===== src/rtl/hazard_control_unit_if.sv =====
// ---------------------------------------------------------------------------
// hazard_control_unit_if
//
// Bundles every non-clock/reset signal of hazard_control_unit.
//   master modport : environment side (drives pipeline status, reads enables)
//   slave  modport : hazard_control_unit side
//
// Signal summary (direction seen from the slave):
//   in  is_valid_inst, is_rs_sel[NUM_RS], is_branch, rs_full[NUM_RS],
//       rob_full, br_resolve, br_exec_stall, ex_take_branch, commit_wr_mem,
//       lb_read_req, wb_valid[NUM_WB], wb_written[NUM_WB]
//   out if_enable, if_is_enable, if_is_flush, rob_enable, rs_enable[NUM_RS],
//       wb_enable[NUM_WB], lb_mem_grant, br_in_flight[BRW], fetch_priority
//
// Handshake semantics: all inputs are level signals sampled on every rising
// clock edge; enables are combinational and are valid for the same cycle.
//
// Optional macro HAZARD_STATS_EN adds the 32-bit stall statistics outputs
// stat_rob_stall, stat_rs_stall, stat_br_stall, stat_mem_stall.
// ---------------------------------------------------------------------------
interface hazard_control_unit_if #(
    parameter int NUM_RS = 2,
    parameter int NUM_WB = 3,
    parameter int BRW    = 1
);
    logic              is_valid_inst;
    logic [NUM_RS-1:0] is_rs_sel;
    logic              is_branch;
    logic [NUM_RS-1:0] rs_full;
    logic              rob_full;
    logic              br_resolve;
    logic              br_exec_stall;
    logic              ex_take_branch;
    logic              commit_wr_mem;
    logic              lb_read_req;
    logic [NUM_WB-1:0] wb_valid;
    logic [NUM_WB-1:0] wb_written;

    logic              if_enable;
    logic              if_is_enable;
    logic              if_is_flush;
    logic              rob_enable;
    logic [NUM_RS-1:0] rs_enable;
    logic [NUM_WB-1:0] wb_enable;
    logic              lb_mem_grant;
    logic [BRW-1:0]    br_in_flight;
    logic              fetch_priority;

`ifdef HAZARD_STATS_EN
    logic [31:0]       stat_rob_stall;
    logic [31:0]       stat_rs_stall;
    logic [31:0]       stat_br_stall;
    logic [31:0]       stat_mem_stall;
`endif

    modport master (
        output is_valid_inst, is_rs_sel, is_branch, rs_full, rob_full,
               br_resolve, br_exec_stall, ex_take_branch, commit_wr_mem,
               lb_read_req, wb_valid, wb_written,
        input  if_enable, if_is_enable, if_is_flush, rob_enable, rs_enable,
               wb_enable, lb_mem_grant, br_in_flight, fetch_priority
`ifdef HAZARD_STATS_EN
        , input stat_rob_stall, stat_rs_stall, stat_br_stall, stat_mem_stall
`endif
    );

    modport slave (
        input  is_valid_inst, is_rs_sel, is_branch, rs_full, rob_full,
               br_resolve, br_exec_stall, ex_take_branch, commit_wr_mem,
               lb_read_req, wb_valid, wb_written,
        output if_enable, if_is_enable, if_is_flush, rob_enable, rs_enable,
               wb_enable, lb_mem_grant, br_in_flight, fetch_priority
`ifdef HAZARD_STATS_EN
        , output stat_rob_stall, stat_rs_stall, stat_br_stall, stat_mem_stall
`endif
    );
endinterface


===== src/rtl/hazard_control_unit.sv =====
// ---------------------------------------------------------------------------
// hazard_control_unit
//
// Stall / flush / enable generation for a multi-class reservation-station
// pipeline. Tracks up to MAX_BR unresolved branches and arbitrates the shared
// memory port between the load buffer and instruction fetch, with a
// starvation guard that hands fetch the port for one cycle after
// STARVE_LIMIT consecutive blocked cycles (STARVE_LIMIT = 0 disables it).
//
// Ports:
//   clock   : system clock (rising edge)
//   reset_n : asynchronous active-low reset
//   bus     : hazard_control_unit_if.slave (see interface header)
//
// Debug visibility: the branch counter is br_in_flight and the arbiter state
// is fetch_priority, both on the bus.
//
// Optional macro HAZARD_STATS_EN: saturating 32-bit counters of cycles in
// which each stall cause was active while an instruction was waiting in IS.
// ---------------------------------------------------------------------------
module hazard_control_unit #(
    parameter int NUM_RS       = 2,
    parameter int NUM_WB       = 3,
    parameter int MAX_BR       = 1,
    parameter int STARVE_LIMIT = 4,
    localparam int BRW         = $clog2(MAX_BR + 1)
) (
    input  logic                 clock,
    input  logic                 reset_n,
    hazard_control_unit_if.slave bus
);
    logic           rs_sel_full;
    logic           br_stall;
    logic           is_stall;
    logic           is_enable;
    logic           lb_grant;
    logic           mem_hazard;
    logic           br_inc;
    logic           br_dec;
    logic [BRW-1:0] br_cnt_q;
    logic [BRW-1:0] br_cnt_d;
    logic           fetch_priority_q;

    // ---------------- combinational enables ----------------
    assign rs_sel_full = |(bus.is_rs_sel & bus.rs_full);
    assign br_stall    = (br_cnt_q == BRW'(MAX_BR));
    assign is_stall    = bus.rob_full | rs_sel_full | br_stall;
    assign is_enable   = bus.is_valid_inst & ~is_stall & ~bus.ex_take_branch;

    // Store commit always owns the port; otherwise the load buffer gets it
    // unless this is the one cycle reserved for fetch.
    assign lb_grant    = bus.lb_read_req & ~bus.commit_wr_mem & ~fetch_priority_q;
    assign mem_hazard  = bus.commit_wr_mem | lb_grant;

    assign bus.rob_enable     = is_enable;
    assign bus.rs_enable      = bus.is_rs_sel & {NUM_RS{is_enable}};
    assign bus.lb_mem_grant   = lb_grant;
    assign bus.if_enable      = ~mem_hazard & ~is_stall;
    assign bus.if_is_enable   = ~is_stall;
    // When fetch loses the port but IS is advancing, the IF/IS register must
    // take a bubble rather than re-present the consumed instruction.
    assign bus.if_is_flush    = bus.ex_take_branch | (mem_hazard & ~is_stall);
    assign bus.wb_enable      = ~bus.wb_valid | bus.wb_written;
    assign bus.br_in_flight   = br_cnt_q;
    assign bus.fetch_priority = fetch_priority_q;

    // ---------------- unresolved-branch counter ----------------
    assign br_inc = is_enable & bus.is_branch;
    assign br_dec = bus.br_resolve & ~bus.br_exec_stall;

    always_comb begin
        br_cnt_d = br_cnt_q;
        if (bus.ex_take_branch) begin
            br_cnt_d = '0;                       // younger branches squashed
        end else if (br_inc && !br_dec) begin
            br_cnt_d = br_cnt_q + BRW'(1);       // br_stall prevents overflow
        end else if (br_dec && !br_inc && (br_cnt_q != '0)) begin
            br_cnt_d = br_cnt_q - BRW'(1);       // floor at zero
        end
    end

    always_ff @(posedge clock or negedge reset_n) begin
        if (!reset_n) begin
            br_cnt_q <= '0;
        end else begin
            br_cnt_q <= br_cnt_d;
        end
    end

    // ---------------- fetch starvation arbiter ----------------
    generate
        if (STARVE_LIMIT > 0) begin : g_arb
            localparam int SCW = (STARVE_LIMIT > 1) ? $clog2(STARVE_LIMIT) : 1;
            logic [SCW-1:0] starve_cnt_q;
            logic [SCW-1:0] starve_cnt_d;
            logic           fetch_priority_d;
            logic           blocked;

            // Fetch is only "starved" when it would otherwise have advanced.
            assign blocked = lb_grant & ~is_stall;

            // The priority cycle itself has lb_grant low, so blocked is low
            // and priority drops again after exactly one cycle.
            always_comb begin
                starve_cnt_d     = '0;
                fetch_priority_d = 1'b0;
                if (!bus.ex_take_branch && blocked) begin
                    if (starve_cnt_q == SCW'(STARVE_LIMIT - 1)) begin
                        fetch_priority_d = 1'b1;
                    end else begin
                        starve_cnt_d = starve_cnt_q + SCW'(1);
                    end
                end
            end

            always_ff @(posedge clock or negedge reset_n) begin
                if (!reset_n) begin
                    starve_cnt_q     <= '0;
                    fetch_priority_q <= 1'b0;
                end else begin
                    starve_cnt_q     <= starve_cnt_d;
                    fetch_priority_q <= fetch_priority_d;
                end
            end
        end else begin : g_no_arb
            assign fetch_priority_q = 1'b0;
        end
    endgenerate

`ifdef HAZARD_STATS_EN
    // ---------------- stall statistics ----------------
    logic [31:0] stat_rob_q;
    logic [31:0] stat_rs_q;
    logic [31:0] stat_br_q;
    logic [31:0] stat_mem_q;

    always_ff @(posedge clock or negedge reset_n) begin
        if (!reset_n) begin
            stat_rob_q <= '0;
            stat_rs_q  <= '0;
            stat_br_q  <= '0;
            stat_mem_q <= '0;
        end else if (bus.is_valid_inst) begin
            if (bus.rob_full && (stat_rob_q != '1)) stat_rob_q <= stat_rob_q + 32'd1;
            if (rs_sel_full  && (stat_rs_q  != '1)) stat_rs_q  <= stat_rs_q  + 32'd1;
            if (br_stall     && (stat_br_q  != '1)) stat_br_q  <= stat_br_q  + 32'd1;
            if (mem_hazard   && (stat_mem_q != '1)) stat_mem_q <= stat_mem_q + 32'd1;
        end
    end

    assign bus.stat_rob_stall = stat_rob_q;
    assign bus.stat_rs_stall  = stat_rs_q;
    assign bus.stat_br_stall  = stat_br_q;
    assign bus.stat_mem_stall = stat_mem_q;
`endif
endmodule

===== src/flat_wrapper.sv =====
// flat-port wrapper written by rule: the top's interface ports become plain ports
module hazard_control_unit_flat 
#(
    parameter int NUM_RS       = 2,
    parameter int NUM_WB       = 3,
    parameter int MAX_BR       = 1,
    parameter int STARVE_LIMIT = 4,
    localparam int BRW         = $clog2(MAX_BR + 1)
)
  (clock, reset_n, bus_is_valid_inst, bus_is_rs_sel, bus_is_branch, bus_rs_full, bus_rob_full, bus_br_resolve, bus_br_exec_stall, bus_ex_take_branch, bus_commit_wr_mem, bus_lb_read_req, bus_wb_valid, bus_wb_written, bus_if_enable, bus_if_is_enable, bus_if_is_flush, bus_rob_enable, bus_rs_enable, bus_wb_enable, bus_lb_mem_grant, bus_br_in_flight, bus_fetch_priority);
  hazard_control_unit_if #(.NUM_RS(NUM_RS), .NUM_WB(NUM_WB)) bus_i ();
  input  logic clock;
  input  logic reset_n;
  input wire logic [$bits(bus_i.is_valid_inst)-1:0] bus_is_valid_inst;
  input wire logic [$bits(bus_i.is_rs_sel)-1:0] bus_is_rs_sel;
  input wire logic [$bits(bus_i.is_branch)-1:0] bus_is_branch;
  input wire logic [$bits(bus_i.rs_full)-1:0] bus_rs_full;
  input wire logic [$bits(bus_i.rob_full)-1:0] bus_rob_full;
  input wire logic [$bits(bus_i.br_resolve)-1:0] bus_br_resolve;
  input wire logic [$bits(bus_i.br_exec_stall)-1:0] bus_br_exec_stall;
  input wire logic [$bits(bus_i.ex_take_branch)-1:0] bus_ex_take_branch;
  input wire logic [$bits(bus_i.commit_wr_mem)-1:0] bus_commit_wr_mem;
  input wire logic [$bits(bus_i.lb_read_req)-1:0] bus_lb_read_req;
  input wire logic [$bits(bus_i.wb_valid)-1:0] bus_wb_valid;
  input wire logic [$bits(bus_i.wb_written)-1:0] bus_wb_written;
  output wire logic [$bits(bus_i.if_enable)-1:0] bus_if_enable;
  output wire logic [$bits(bus_i.if_is_enable)-1:0] bus_if_is_enable;
  output wire logic [$bits(bus_i.if_is_flush)-1:0] bus_if_is_flush;
  output wire logic [$bits(bus_i.rob_enable)-1:0] bus_rob_enable;
  output wire logic [$bits(bus_i.rs_enable)-1:0] bus_rs_enable;
  output wire logic [$bits(bus_i.wb_enable)-1:0] bus_wb_enable;
  output wire logic [$bits(bus_i.lb_mem_grant)-1:0] bus_lb_mem_grant;
  output wire logic [$bits(bus_i.br_in_flight)-1:0] bus_br_in_flight;
  output wire logic [$bits(bus_i.fetch_priority)-1:0] bus_fetch_priority;
  assign bus_i.is_valid_inst = bus_is_valid_inst;
  assign bus_i.is_rs_sel = bus_is_rs_sel;
  assign bus_i.is_branch = bus_is_branch;
  assign bus_i.rs_full = bus_rs_full;
  assign bus_i.rob_full = bus_rob_full;
  assign bus_i.br_resolve = bus_br_resolve;
  assign bus_i.br_exec_stall = bus_br_exec_stall;
  assign bus_i.ex_take_branch = bus_ex_take_branch;
  assign bus_i.commit_wr_mem = bus_commit_wr_mem;
  assign bus_i.lb_read_req = bus_lb_read_req;
  assign bus_i.wb_valid = bus_wb_valid;
  assign bus_i.wb_written = bus_wb_written;
  assign bus_if_enable = bus_i.if_enable;
  assign bus_if_is_enable = bus_i.if_is_enable;
  assign bus_if_is_flush = bus_i.if_is_flush;
  assign bus_rob_enable = bus_i.rob_enable;
  assign bus_rs_enable = bus_i.rs_enable;
  assign bus_wb_enable = bus_i.wb_enable;
  assign bus_lb_mem_grant = bus_i.lb_mem_grant;
  assign bus_br_in_flight = bus_i.br_in_flight;
  assign bus_fetch_priority = bus_i.fetch_priority;
  hazard_control_unit #(.NUM_RS(NUM_RS), .NUM_WB(NUM_WB), .MAX_BR(MAX_BR), .STARVE_LIMIT(STARVE_LIMIT)) u_core (.clock(clock), .reset_n(reset_n), .bus(bus_i));
endmodule

===== config.mk =====
export PLATFORM = asap7
export DESIGN_NAME = hazard_control_unit_flat
export DESIGN_NICKNAME = d
export VERILOG_FILES = /design/src/rtl/hazard_control_unit_if.sv /design/src/rtl/hazard_control_unit.sv /design/src/flat_wrapper.sv
export SDC_FILE = /design/constraint.sdc
export NUM_CORES = 1
export LEC_CHECK = 0
export BUFFER_PORTS_ARGS = -buffer_cell BUFx2_ASAP7_75t_R
export CAP_MARGIN = 15
export CORE_AREA = 1.5 1.5 5.6 5.8
export CORNER = BC
export CTS_CLUSTER_SIZE = 14
export DETAILED_ROUTE_END_ITERATION = 8
export DIE_AREA = 0 0 7.1 7.3
export RECOVER_POWER = 50
export REMOVE_ABC_BUFFERS = 1
export SYNTH_ARGS = -nofsm -noshare
export SYNTH_HDL_FRONTEND = slang
export SYNTH_SLANG_ARGS = --single-unit
export TNS_END_PERCENT = 10

===== constraint.sdc =====
# times in ps, capacitances in fF
create_clock -name clock -period 120 [get_ports clock]
set_clock_uncertainty 10 [all_clocks]
set_input_delay 24 -clock clock [delete_from_list [all_inputs] [get_ports clock]]
set_output_delay 24 -clock clock [all_outputs]
set_load 1 [all_outputs]

* After elaboration in Yosys (flattened, before gate mapping) *
Index checks and enable logic that the tools add are counted.

cells by class
  add/sub/neg operators = 3
  equal/unequal tests = 1
  muxes and demuxes = 7
  bitwise gates (word level) = 23
  reductions and logical operators = 9

operators with widths
  cell                 count
  $and 1x1->1          9
  $not 1->1            6
  $mux 1               5
  $and 2x2->2          2
  $logic_and 1x1->1    4
  $mux 2               2
  $or 1x1->1           4
  $logic_not 1->1      3
  $not 3->3            1
  $or 3x3->3           1
  $reduce_bool 3->1    1
  $add 2x1->2 const B  1
  $eq 2x2->1 const B   1
  $reduce_or 2->1      1
  $add 1x1->1 const B  1
  $sub 1x1->1 const B  1

word-level totals
  flip-flop bits (word level) = 4
  output and inout bits = 12

* Longest topological paths before layout *
Gate-level depths: netlist of the first run.

  depth in word-level cells = 14
  depth in mapped cells = 3

* Worst setup path after synthesis of the first run *
Ideal clock, no wire load.

  path kind = flip-flop to flip-flop
  start point = reg u_core.fetch_priority_q, in the netlist u_core.bus.fetch_priority
  end point = reg u_core.fetch_priority_q, in the netlist u_core.bus.fetch_priority
  setup time = 15.3 ps
  arrival = 107.0 ps
  required time = 94.7 ps
  path slack = -12.3 ps
  cell stages (with the launch flop) = 4
  clock period less this slack = 132.3 ps
  cells stage by stage = DFFASRHQNx1 NAND2x1 OR5x1 NOR3x1

on the way
  word-level cells in the longest chain between the ends = 5

ends and longest elaborated chain
  item                               line                        RTL
  start, declared                    hazard_control_unit.sv:42   logic fetch_priority_q;
  start signal, assigned             hazard_control_unit.sv:122  fetch_priority_q <= fetch_priority_d;
  $not 1->1                          hazard_control_unit.sv:52   assign lb_grant = bus.lb_read_req & ~bus.commit_wr_mem & ~fetch_priority_q;
  $and 1x1->1                        hazard_control_unit.sv:52
  $and 1x1->1                        hazard_control_unit.sv:100  assign blocked = lb_grant & ~is_stall;
  $logic_and 1x1->1                  hazard_control_unit.sv:107  if (!bus.ex_take_branch && blocked) begin
  $mux 1                             hazard_control_unit.sv:107
  net u_core.g_arb.fetch_priority_d  hazard_control_unit.sv:96   logic fetch_priority_d;

The timed path passes the listed nets, and every way through them passes these cells.
A chain may end at the register's enable or synchronous reset.

* Worst setup path in the final report of the first run *
  start point = reg u_core.br_cnt_q, in the netlist u_core.bus.br_in_flight
  end point = out bus_rs_enable[0]

on the way
  word-level cells in the longest chain between the ends = 5

ends and longest elaborated chain
  item                       line                       RTL
  start, declared            hazard_control_unit.sv:40  logic [BRW-1:0] br_cnt_q;
  start signal, assigned     hazard_control_unit.sv:86  br_cnt_q <= br_cnt_d;
  $or 1x1->1                 hazard_control_unit.sv:47  assign is_stall = bus.rob_full | rs_sel_full | br_stall;
  $not 1->1                  hazard_control_unit.sv:48  assign is_enable = bus.is_valid_inst & ~is_stall & ~bus.ex_take_branch;
  $and 1x1->1 (2 in series)  hazard_control_unit.sv:48
  $and 2x2->2                hazard_control_unit.sv:56  assign bus.rs_enable = bus.is_rs_sel & {NUM_RS{is_enable}};
  end, declared              flat_wrapper.sv:30         output wire logic [$bits(bus_i.rs_enable)-1:0] bus_rs_enable;

Every way passes these cells.

==> flow_metrics.py, run 1 <==
metrics = {
    "setup_path": {
        "startpoint_type": "register",
        "cp_data_required_time_ps": 86,
        "startpoint": "u_core.bus.br_in_flight$_DFFE_PN0P_",
        "cp_max_fo": 3,
        "worst-setup-path-type": "register to primary output",
        "crit_chain": "AND4x2, AND2x2, BUFx3",
        "worst-path-buf-inv": 1,
        "critPathArrivalTime_ps": 127,
        "worstReg2RegStart": "u_core.bus.br_in_flight$_DFFE_PN0P_",
        "cp_slowest_cell": "DFFASRHQNx1",
        "end_kind": "primary output",
        "crit_family": "simple AND/OR/NAND/NOR gates",
        "critPathMaxStageDelay_ps": 44,
    },
    "layout": {
        "insertedDiodeCount": 0,
        "final_area_um2": 8.35,
        "syn2layout_area_growth_pct": 95.6,
        "fin_nets": 100,
        "drive_above_1_share": 0.615,
        "nFillCells": 113,
    },
    "place": {
        "place.detailed.hpwl_um": 128,
        "place_congestion": 0.480,
        "placed_cell_area_um2": 7.80,
        "io_buffer_count": 31,
    },
    "sta": {
        "min_period_over_period": 1.34,
        "slew_violations": 0,
        "layout_setup_ws_ps": -41.2,
        "hold_ws_ps": 6.47,
        "setup_violations": 13,
        "period_minus_slack_ps": 161,
        "slew_headroom": 0.905,
        "rsz0062_at_grt": "true",
        "worst_pin_slew_ps": 30.3,
        "finalHoldViolCount": 0,
        "fmax_ghz": 6.20,
    },
    "floorplanning": {
        "num_rows": 15,
        "die_h_um": 7.30,
        "start_util": 0.260,
        "ios": 32,
        "coreArea_um2": 16.4,
        "die_area_um2": 51.8,
        "die_w_um": 7.10,
    },
    "drt": {
        "dr.pass1.iters": 1,
        "drc_errors": 0,
        "wl_per_cell_um": 1.26,
        "drt-initial-drc-count": 0,
        "viasPerCell": 4.46,
        "wl_um": 136,
        "ant_nets": 0,
        "vias": 482,
    },
    "grt": {
        "grt_overflow": 0,
        "grt_usage": 0.0341,
        "grt_pass1_wl_um": 205,
        "grt_pass1_vias": 516,
        "grt_max_degree": 5,
    },
    "clock_tree": {
        "clock_latency_ps": 25,
        "cts_max_level": 1,
        "cts_buffers": 3,
        "tritoncts": "done",
        "cts_num_sinks": 4,
        "root_buffer": "BUFx2",
        "cts.clk_slew.worst_paths_ps": 7,
        "clockBufferDepth": 2,
    },
    "logic_synthesis": {
        "synth.lib_cells_used.distinct": 17,
        "syn_area_per_cell_um2": 0.122,
        "synth.ff_latch_count": 4,
        "yosysMostFrequentCell": "INVx1",
        "synth_top_area_share": 0.355,
        "yosys-top-cells-area": "DFFASRHQNx1 (35%), AND2x2 (8.2%), NAND2x1 (8.2%)",
        "synth.largest_area_cell": "DFFASRHQNx1",
        "yosysWarnings": 1,
        "yosysSeqAreaShare": 0.355,
        "netlist_instances": 35,
        "synthArstFlopShare": 1.00,
        "synth_top_cells_by_count": "INVx1 (7), AND2x2 (4), DFFASRHQNx1 (4), NAND2x1 (4), AO21x1 (3)",
        "syn-cell-area_um2": 4.27,
        "synth-main-ff-cell": "DFFASRHQNx1",
    },
    "run": {
        "cap_violations": 0,
    },
    "min_path": {
        "hold_class": "primary input to asynchronous set/reset pin",
    },
    "outcome": {
        "violations": "negative setup slack",
        "status": "finished, violations left",
    },
    "power_and_ir_drop": {
        "switching_share": 0.303,
        "p_per_area_mw_per_mm2": 15600,
        "p_clk_frac": 0.398,
        "p_leak_nw": 4.30,
        "totalPowerFinal_w": 0.000130,
        "combPwrFrac": 0.375,
        "p_seq_frac": 0.227,
        "switchingPower_w": 0.0000395,
        "vdd_drop_max_uv": 3320,
        "p_int_w": 0.0000908,
    },
}
==> worst reg2reg max path, delay by kind of cell, from the launching register on <==
family	cells	stage delay [ps]
AND/OR/NAND/NOR	2	43
buffers and inverters	2	23
flip-flops	1	44
==> repair_timing <==
| action | CTS | global route |
|---|---|---|
| hold buffers | 2 | 0 |
| endpoints found under the hold margin | 4 | 0 |
| endpoints found under the setup margin | 12 | 13 |
| pin swaps | 7 | 2 |
| resized for setup | 5 | 2 |
| setup buffers | 1 | 0 |
==> layout make-up <==
class | instances | area [um2] | share of cell area
Tie cell | 4 | 0.175 | 0.0209
Inverter | 8 | 0.379 | 0.0454
Clock buffer | 3 | 0.219 | 0.0262
Timing Repair Buffer | 37 | 2.84 | 0.340
Sequential cell | 4 | 1.52 | 0.182
Multi-Input combinational cell | 22 | 2.35 | 0.281
Tap cell | 30 | 0.875 | 0.105
==> cells in the final DEF (no fill, tap or decap), drive strengths merged <==
master and n:
AOI221 1, DFFASRHQN 4, AND2 4, AO21 3, BUF 40, AND4 2
AO221 1, AND3 1, NAND2 4, OR5 1, OA211 1, NOR2 2
NOR3 1, TIEHI 4, XNOR2 1, INV 8
==> power by group through the flow <==
stage	Sequential, W	Combinational [W]	Clock, W
after global routing	0.0000296	0.0000514	0.0000568
after global placement	0.0000300	0.0000458	0
after detailed placement	0.0000301	0.0000461	0
after floorplan	0.0000300	0.0000166	0
after CTS	0.0000296	0.0000490	0.0000523
final	0.0000296	0.0000489	0.0000519
==> path summary, 6_finish.rpt <==
kind	endpoint	slack, ps	cells after the start
max in group asynchronous	u_core.g_arb.starve_cnt_q[0]$_DFF_PN0_	83	3
max	bus_rs_enable[0]	-41	3
min reg2reg	u_core.bus.fetch_priority$_DFF_PN0_	37	1
min	u_core.bus.fetch_priority$_DFF_PN0_	6	3
max reg2reg	u_core.bus.fetch_priority$_DFF_PN0_	-15	4
min in group clock	u_core.bus.br_in_flight$_DFFE_PN0P_	9	2
==> metal layers <==
layer | vias to the layer above | wire length [um] | GRT usage
M2 | 220 | 41 | 0.0514
M6 | 0 | 0 | 0
M7 | - | 0 | 0
M4 | 23 | 13 | 0.0284
M3 | 41 | 60 | 0.0612
M1 | 198 | - | -
M5 | 0 | 20 | 0.0305
==> stage by stage <==
stage               instances  utilization  setup TNS (ps)  setup WS [ps]
floorplan                  38            -           -31.3          -12.3
global placement          102        0.476            -173          -25.2
detailed placement        102        0.476            -187          -27.1
CTS                       108        0.508            -312          -41.1
global route              108        0.509            -366          -46.0
finish                    108        0.509            -309          -41.2
==> registers in the layout (all words and copies together) (netlist names) <==
name,count
u_core.bus.br_in_flight,1
u_core.g_arb.starve_cnt_q,2
u_core.bus.fetch_priority,1
==> cell families after synthesis <==
logic type | Yosys count | share of synthesized area
AOI/OAI and AO/OA | 6 | 0.171
xor gates and xnor gates | 1 | 0.0375
buffers and inverters | 8 | 0.0853
DFF | 4 | 0.355
other | 1 | 0.0102
and+or+nand+nor | 15 | 0.341
No activity file was read; power rests on OpenSTA's default activity.
==> run 2, diff against run 1 <==
--- a/config.mk
+++ b/config.mk
@@ -5,13 +5,13 @@
 export SDC_FILE = /design/constraint.sdc
 export NUM_CORES = 1
 export LEC_CHECK = 0
-export BUFFER_PORTS_ARGS = -buffer_cell BUFx2_ASAP7_75t_R
 export CAP_MARGIN = 15
 export CORE_AREA = 1.5 1.5 5.6 5.8
 export CORNER = BC
 export CTS_CLUSTER_SIZE = 14
 export DETAILED_ROUTE_END_ITERATION = 8
 export DIE_AREA = 0 0 7.1 7.3
+export DONT_BUFFER_PORTS = 1
 export RECOVER_POWER = 50
 export REMOVE_ABC_BUFFERS = 1
 export SYNTH_ARGS = -nofsm -noshare
--- a/constraint.sdc
+++ b/constraint.sdc
@@ -3,4 +3,4 @@
 set_clock_uncertainty 10 [all_clocks]
 set_input_delay 24 -clock clock [delete_from_list [all_inputs] [get_ports clock]]
 set_output_delay 24 -clock clock [all_outputs]
-set_load 1 [all_outputs]
+set_load 0.5 [all_outputs]
==> run 2 against run 1 <==
  * Hold slack got worse by 5.3 ps
  * The flow still finishes with violations (negative setup slack)
  * Count of clock-buffer cells in the layout unchanged
  * Critical path type unchanged
  * First-iteration DRC count increased by 4
  * Sequential cell count unchanged
==> flow_metrics.py, run 2 (synthesized netlist as in run 1, its figures left out) <==
metrics = {
    "outcome": {
        "status": "finished, violations left",
        "violations": "negative setup slack",
    },
    "layout": {
        "most-common-layout-cells": "BUFx2 (9), INVx1 (7), BUFx3 (5)",
        "drive_above_1_share": 0.423,
        "syn2layout_area_growth_pct": 49.1,
        "largest_reg_flops": 2,
        "regMostFlops": "u_core.g_arb.starve_cnt_q",
        "final_common_cell": "BUFx2",
        "insertedDiodeCount": 0,
        "fin_nets": 74,
    },
    "clock_tree": {
        "clock_latency_ps": 25,
        "cts.clk_slew.worst_paths_ps": 7,
        "cts_max_level": 1,
        "cts_num_sinks": 4,
        "cts_setup_buffers": 0,
        "clockBufferDepth": 2,
        "root_buffer": "BUFx2",
        "cts_resized": 0,
        "cts_buffers": 3,
        "tritoncts": "done",
    },
    "drt": {
        "route.m4.wl_um": 20,
        "drc_errors": 0,
        "dr_wl_m3_um": 48,
        "ant_nets": 0,
        "wl_um": 130,
        "viasPerCell": 4.99,
        "wl_m2_um": 34,
        "wl_per_cell_um": 1.59,
        "dr.pass1.iters": 2,
        "drt-initial-drc-count": 4,
        "vias": 409,
    },
    "min_path": {
        "hold_start": "bus_commit_wr_mem",
        "min_to": "u_core.g_arb.starve_cnt_q[1]$_DFF_PN0_",
        "hold_class": "primary input to register",
        "min_path_cells": 2,
    },
    "setup_path": {
        "critPathMaxStageDelay_ps": 46,
        "worst-setup-path-type": "register to primary output",
        "r2r_cells": 3,
        "critPathArrivalTime_ps": 118,
        "startpoint_type": "register",
        "crit_family": "flip-flops",
        "worstReg2RegStart": "u_core.bus.fetch_priority$_DFF_PN0_",
        "r2r_end": "u_core.g_arb.starve_cnt_q[1]$_DFF_PN0_",
        "end_kind": "primary output",
        "crit_chain": "AND4x2, AND2x2",
        "worst-path-buf-inv": 0,
        "rrSetupSlack_ps": -6,
        "cp_max_fo": 3,
        "cp_slowest_cell": "DFFASRHQNx1",
        "cp_data_required_time_ps": 86,
    },
    "floorplanning": {
        "coreArea_um2": 16.4,
        "die_w_um": 7.10,
        "ios": 32,
        "die_h_um": 7.30,
        "start_util": 0.260,
        "num_rows": 15,
        "die_area_um2": 51.8,
    },
    "grt": {
        "grt_usage": 0.0310,
        "grt_pass1_vias": 416,
        "grt_max_degree": 5,
        "grt_pass1_wl_um": 186,
        "grt_overflow": 0,
    },
    "place": {
        "place.detailed.hpwl_um": 109,
        "io_buffer_count": 0,
        "place_congestion": 0.473,
        "place_ws_ps": -9.40,
    },
    "power_and_ir_drop": {
        "p_leak_nw": 2.91,
        "p_per_area_mw_per_mm2": 16900,
        "vdd_drop_max_uv": 4080,
    },
    "sta": {
        "tns_ps": -229,
        "slew_headroom": 0.907,
        "finalHoldViolCount": 0,
        "hold_ws_ps": 1.21,
        "rsz0062_at_grt": "true",
        "worst_pin_slew_ps": 29.8,
        "layout_setup_ws_ps": -31.8,
        "fmax_ghz": 6.59,
        "slew_violations": 0,
        "min_period_over_period": 1.27,
        "period_minus_slack_ps": 152,
        "setup_violations": 12,
    },
    "run": {
        "cap_violations": 0,
    },
}
-- run 2: changes by cell type in the layout (fill, tap and decap cells not counted) --
cell	change
INVx3	-1
INVx2	+1
BUFx2	-21
BUFx3	-5
-- run 2: timing repair --
item / CTS / global route
pin swaps: 7 / 0
hold endpoints to repair: 6 / 0
setup endpoints to repair: 12 / 12
hold buffers: 6 / 0
-- run 2: layout make-up --
cell class,count,area (um2)
clock buffers,3,0.219
fillers,97,10.0
inverters,8,0.365
multi-input cells,22,2.35
flip-flops and latches,4,1.52
well taps,30,0.875
tie cells,4,0.175
repair buffers,11,0.875
-- run 2: routing by layer --
| layer | GRT usage | share of wire |
|---|---|---|
| M2 | 0.0464 | 0.26 |
| M3 | 0.0473 | 0.37 |
| M4 | 0.0308 | 0.15 |
| M5 | 0.0339 | 0.19 |
| M6 | 0 | 0 |
| M7 | 0 | 0 |
-- run 2: through the flow --
stage | total power [W] | utilization | instances | instance area, um2
final | 0.000108 | 0.388 | 82 | 6.37
after detailed placement | 0.0000497 | 0.348 | 73 | 5.72
after CTS | 0.000108 | 0.388 | 82 | 6.37
after global placement | 0.0000498 | 0.348 | 73 | 5.72
after floorplan | 0.0000454 | - | 38 | 4.40
after global routing | 0.000112 | 0.388 | 82 | 6.37
-- run 2: worst max path at each step --
stage                                                   start  depth (start not counted)                                   to  slack (ps)
final                     u_core.bus.br_in_flight$_DFFE_PN0P_                          2                     bus_rs_enable[1]         -32
after global routing      u_core.bus.br_in_flight$_DFFE_PN0P_                          2                     bus_rs_enable[0]         -35
after CTS                 u_core.bus.br_in_flight$_DFFE_PN0P_                          2                     bus_rs_enable[1]         -33
after detailed placement  u_core.bus.fetch_priority$_DFF_PN0_                          3  u_core.bus.fetch_priority$_DFF_PN0_          -9
after global placement    u_core.bus.fetch_priority$_DFF_PN0_                          3  u_core.bus.fetch_priority$_DFF_PN0_          -7
after floorplan           u_core.bus.fetch_priority$_DFF_PN0_                          3  u_core.bus.fetch_priority$_DFF_PN0_         -12
-- run 2: where the power goes --
| part | switching, W | internal, W |
|---|---|---|
| combinational | 0.0000112 | 0.0000136 |
| sequential | 0.000000682 | 0.0000289 |
| clock | 0.0000205 | 0.0000329 |
==> run 3, diff against run 2 <==
--- a/config.mk
+++ b/config.mk
@@ -6,12 +6,15 @@
 export NUM_CORES = 1
 export LEC_CHECK = 0
 export CAP_MARGIN = 15
+export CELL_PAD_IN_SITES_DETAIL_PLACEMENT = 1
+export CELL_PAD_IN_SITES_GLOBAL_PLACEMENT = 2
 export CORE_AREA = 1.5 1.5 5.6 5.8
 export CORNER = BC
 export CTS_CLUSTER_SIZE = 14
 export DETAILED_ROUTE_END_ITERATION = 8
 export DIE_AREA = 0 0 7.1 7.3
 export DONT_BUFFER_PORTS = 1
+export PLACE_DENSITY_LB_ADDON = 0.3
 export RECOVER_POWER = 50
 export REMOVE_ABC_BUFFERS = 1
 export SYNTH_ARGS = -nofsm -noshare
==> constraint.sdc (replaced) <==
# times in ps, capacitances in fF
create_clock -name clock -period 150 [get_ports clock]
set_clock_uncertainty 10 [all_clocks]
set_input_delay 30 -clock clock [delete_from_list [all_inputs] [get_ports clock]]
set_output_delay 30 -clock clock [all_outputs]
set_load 0.5 [all_outputs]
==> run 3 against run 2 <==
  * The flow still finishes with violations (negative setup slack)
  * Core utilization is 4.4 points lower
  * Register-to-register slack better by 17 ps
  * Sequential cell count stayed put
  * Combinational power fell by 38%
  * Via count shrank 10%
  * Design area down 11%
  * Highest routed layer unchanged
==> flow_metrics.py, run 3 (synthesized netlist as in run 1, its figures left out) <==
metrics = {
    "floorplanning": {
        "coreArea_um2": 16.4,
        "start_util": 0.260,
        "ios": 32,
        "die_area_um2": 51.8,
        "num_rows": 15,
        "die_h_um": 7.30,
        "die_w_um": 7.10,
    },
    "clock_tree": {
        "root_buffer": "BUFx2",
        "cts.clk_slew.worst_paths_ps": 7,
        "clockBufferDepth": 2,
        "cts_buffers": 3,
        "cts_num_sinks": 4,
        "cts_max_level": 1,
        "cts_setup_buffers": 0,
        "tritoncts": "done",
        "clock_latency_ps": 25,
    },
    "setup_path": {
        "end_kind": "primary output",
        "cp_data_required_time_ps": 110,
        "r2r_cells": 3,
        "critPathArrivalTime_ps": 119,
        "worst-setup-path-type": "register to primary output",
        "cp_max_fo": 3,
        "startpoint_type": "register",
    },
    "power_and_ir_drop": {
        "switchingPower_w": 0.0000248,
        "p_seq_frac": 0.290,
        "p_int_w": 0.0000569,
        "p_leak_nw": 2.23,
        "totalPowerFinal_w": 0.0000817,
        "vdd_drop_max_uv": 2970,
        "p_clk_frac": 0.521,
        "p_per_area_mw_per_mm2": 14500,
        "switching_share": 0.303,
        "combPwrFrac": 0.188,
    },
    "grt": {
        "grt_overflow": 0,
        "grt_pass1_wl_um": 191,
        "grt_pass1_vias": 436,
        "grt_usage": 0.0319,
        "grt_max_degree": 5,
    },
    "sta": {
        "layout_setup_ws_ps": -8.50,
        "period_minus_slack_ps": 158,
        "slew_headroom": 0.901,
        "min_period_over_period": 1.06,
        "finalHoldViolCount": 0,
        "rsz0062_at_grt": "true",
        "tns_ps": -22.3,
        "slew_violations": 0,
        "worst_pin_slew_ps": 31.6,
        "setup_violations": 4,
        "fmax_ghz": 6.31,
    },
    "place": {
        "placed_cell_area_um2": 5.28,
        "io_buffer_count": 0,
        "place_ws_ps": 11.6,
        "place.detailed.hpwl_um": 121,
        "place_congestion": 0.528,
    },
    "layout": {
        "insertedDiodeCount": 0,
        "final_area_um2": 5.64,
        "largest_reg_flops": 2,
        "drive_above_1_share": 0.302,
        "final_common_cell": "INVx1",
        "fin_nets": 65,
        "syn2layout_area_growth_pct": 32.1,
        "most-common-layout-cells": "INVx1 (7), BUFx2 (5)",
        "final_util": 0.344,
        "regMostFlops": "u_core.g_arb.starve_cnt_q",
    },
    "outcome": {
        "violations": "negative setup slack",
        "status": "finished, violations left",
    },
    "drt": {
        "wl_per_cell_um": 1.79,
        "drt-initial-drc-count": 4,
        "drc_errors": 0,
        "ant_nets": 0,
        "dr.pass1.iters": 2,
        "wl_um": 131,
        "vias": 368,
        "viasPerCell": 5.04,
    },
    "min_path": {
        "hold_class": "primary input to asynchronous set/reset pin",
    },
    "run": {
        "cap_violations": 0,
    },
}
## run 3: cell types whose count changed in the layout (fill, tap and decap cells not counted), sizes merged
cell and change:
BUF -9
## run 3: repair_timing
item | CTS | global route
hold endpoints to repair | 4 | 0
cloned | 0 | 0
pin swaps | 3 | 1
setup endpoints to repair | 4 | 4
gates resized for setup | 0 | 0
hold buffers | 2 | 0
## run 3: critical path, cell delays in order (launching register included)
cell and delay, ps:
DFFASRHQNx1 46, AND4x2 31, AND2x2 15
## run 3: path summary, 6_finish.rpt
path                       slack, ps                                endpoint                                    from
setup reg to reg                  11     u_core.bus.fetch_priority$_DFF_PN0_     u_core.bus.fetch_priority$_DFF_PN0_
hold / removal                   0.3     u_core.bus.br_in_flight$_DFFE_PN0P_                                 reset_n
max in group asynchronous        119     u_core.bus.fetch_priority$_DFF_PN0_                                 reset_n
min in group clock               0.5  u_core.g_arb.starve_cnt_q[0]$_DFF_PN0_                      bus_ex_take_branch
setup / recovery                  -8                        bus_rs_enable[1]     u_core.bus.br_in_flight$_DFFE_PN0P_
hold reg to reg                   34     u_core.bus.fetch_priority$_DFF_PN0_  u_core.g_arb.starve_cnt_q[1]$_DFF_PN0_
## run 3: through the flow
step | hold slack (ps) | cells
2_1_floorplan | 3.10 | 38
3_3_place_gp | 3.22 | 68
3_5_place_dp | 3.23 | 68
4_1_cts | 0.0760 | 73
5_1_grt | 0.334 | 73
6_report | 0.322 | 73
## run 3: power by group through the flow
stage,Clock (W),Combinational (W),Sequential [W]
floorplan,0,0.0000123,0.0000240
detailed placement,0,0.0000139,0.0000241
global route,0.0000452,0.0000167,0.0000238
CTS,0.0000434,0.0000157,0.0000237
global placement,0,0.0000138,0.0000241
finish,0.0000426,0.0000154,0.0000237
## run 3: cell type report
cell class	instances	area, um2
timing repair buffer	2	0.146
sequential	4	1.52
tie	4	0.175
tap	30	0.875
multi-input combinational	22	2.35
fill	106	10.8
clock buffer	3	0.219
inverter	8	0.365
## run 3: metal layers
metal	up-vias	wire length (um)	track usage
M1	128	-	-
M2	177	33	0.0381
M3	46	50	0.0511
M4	17	28	0.0333
M5	0	20	0.0416
M6	0	0	0
M7	-	0	0
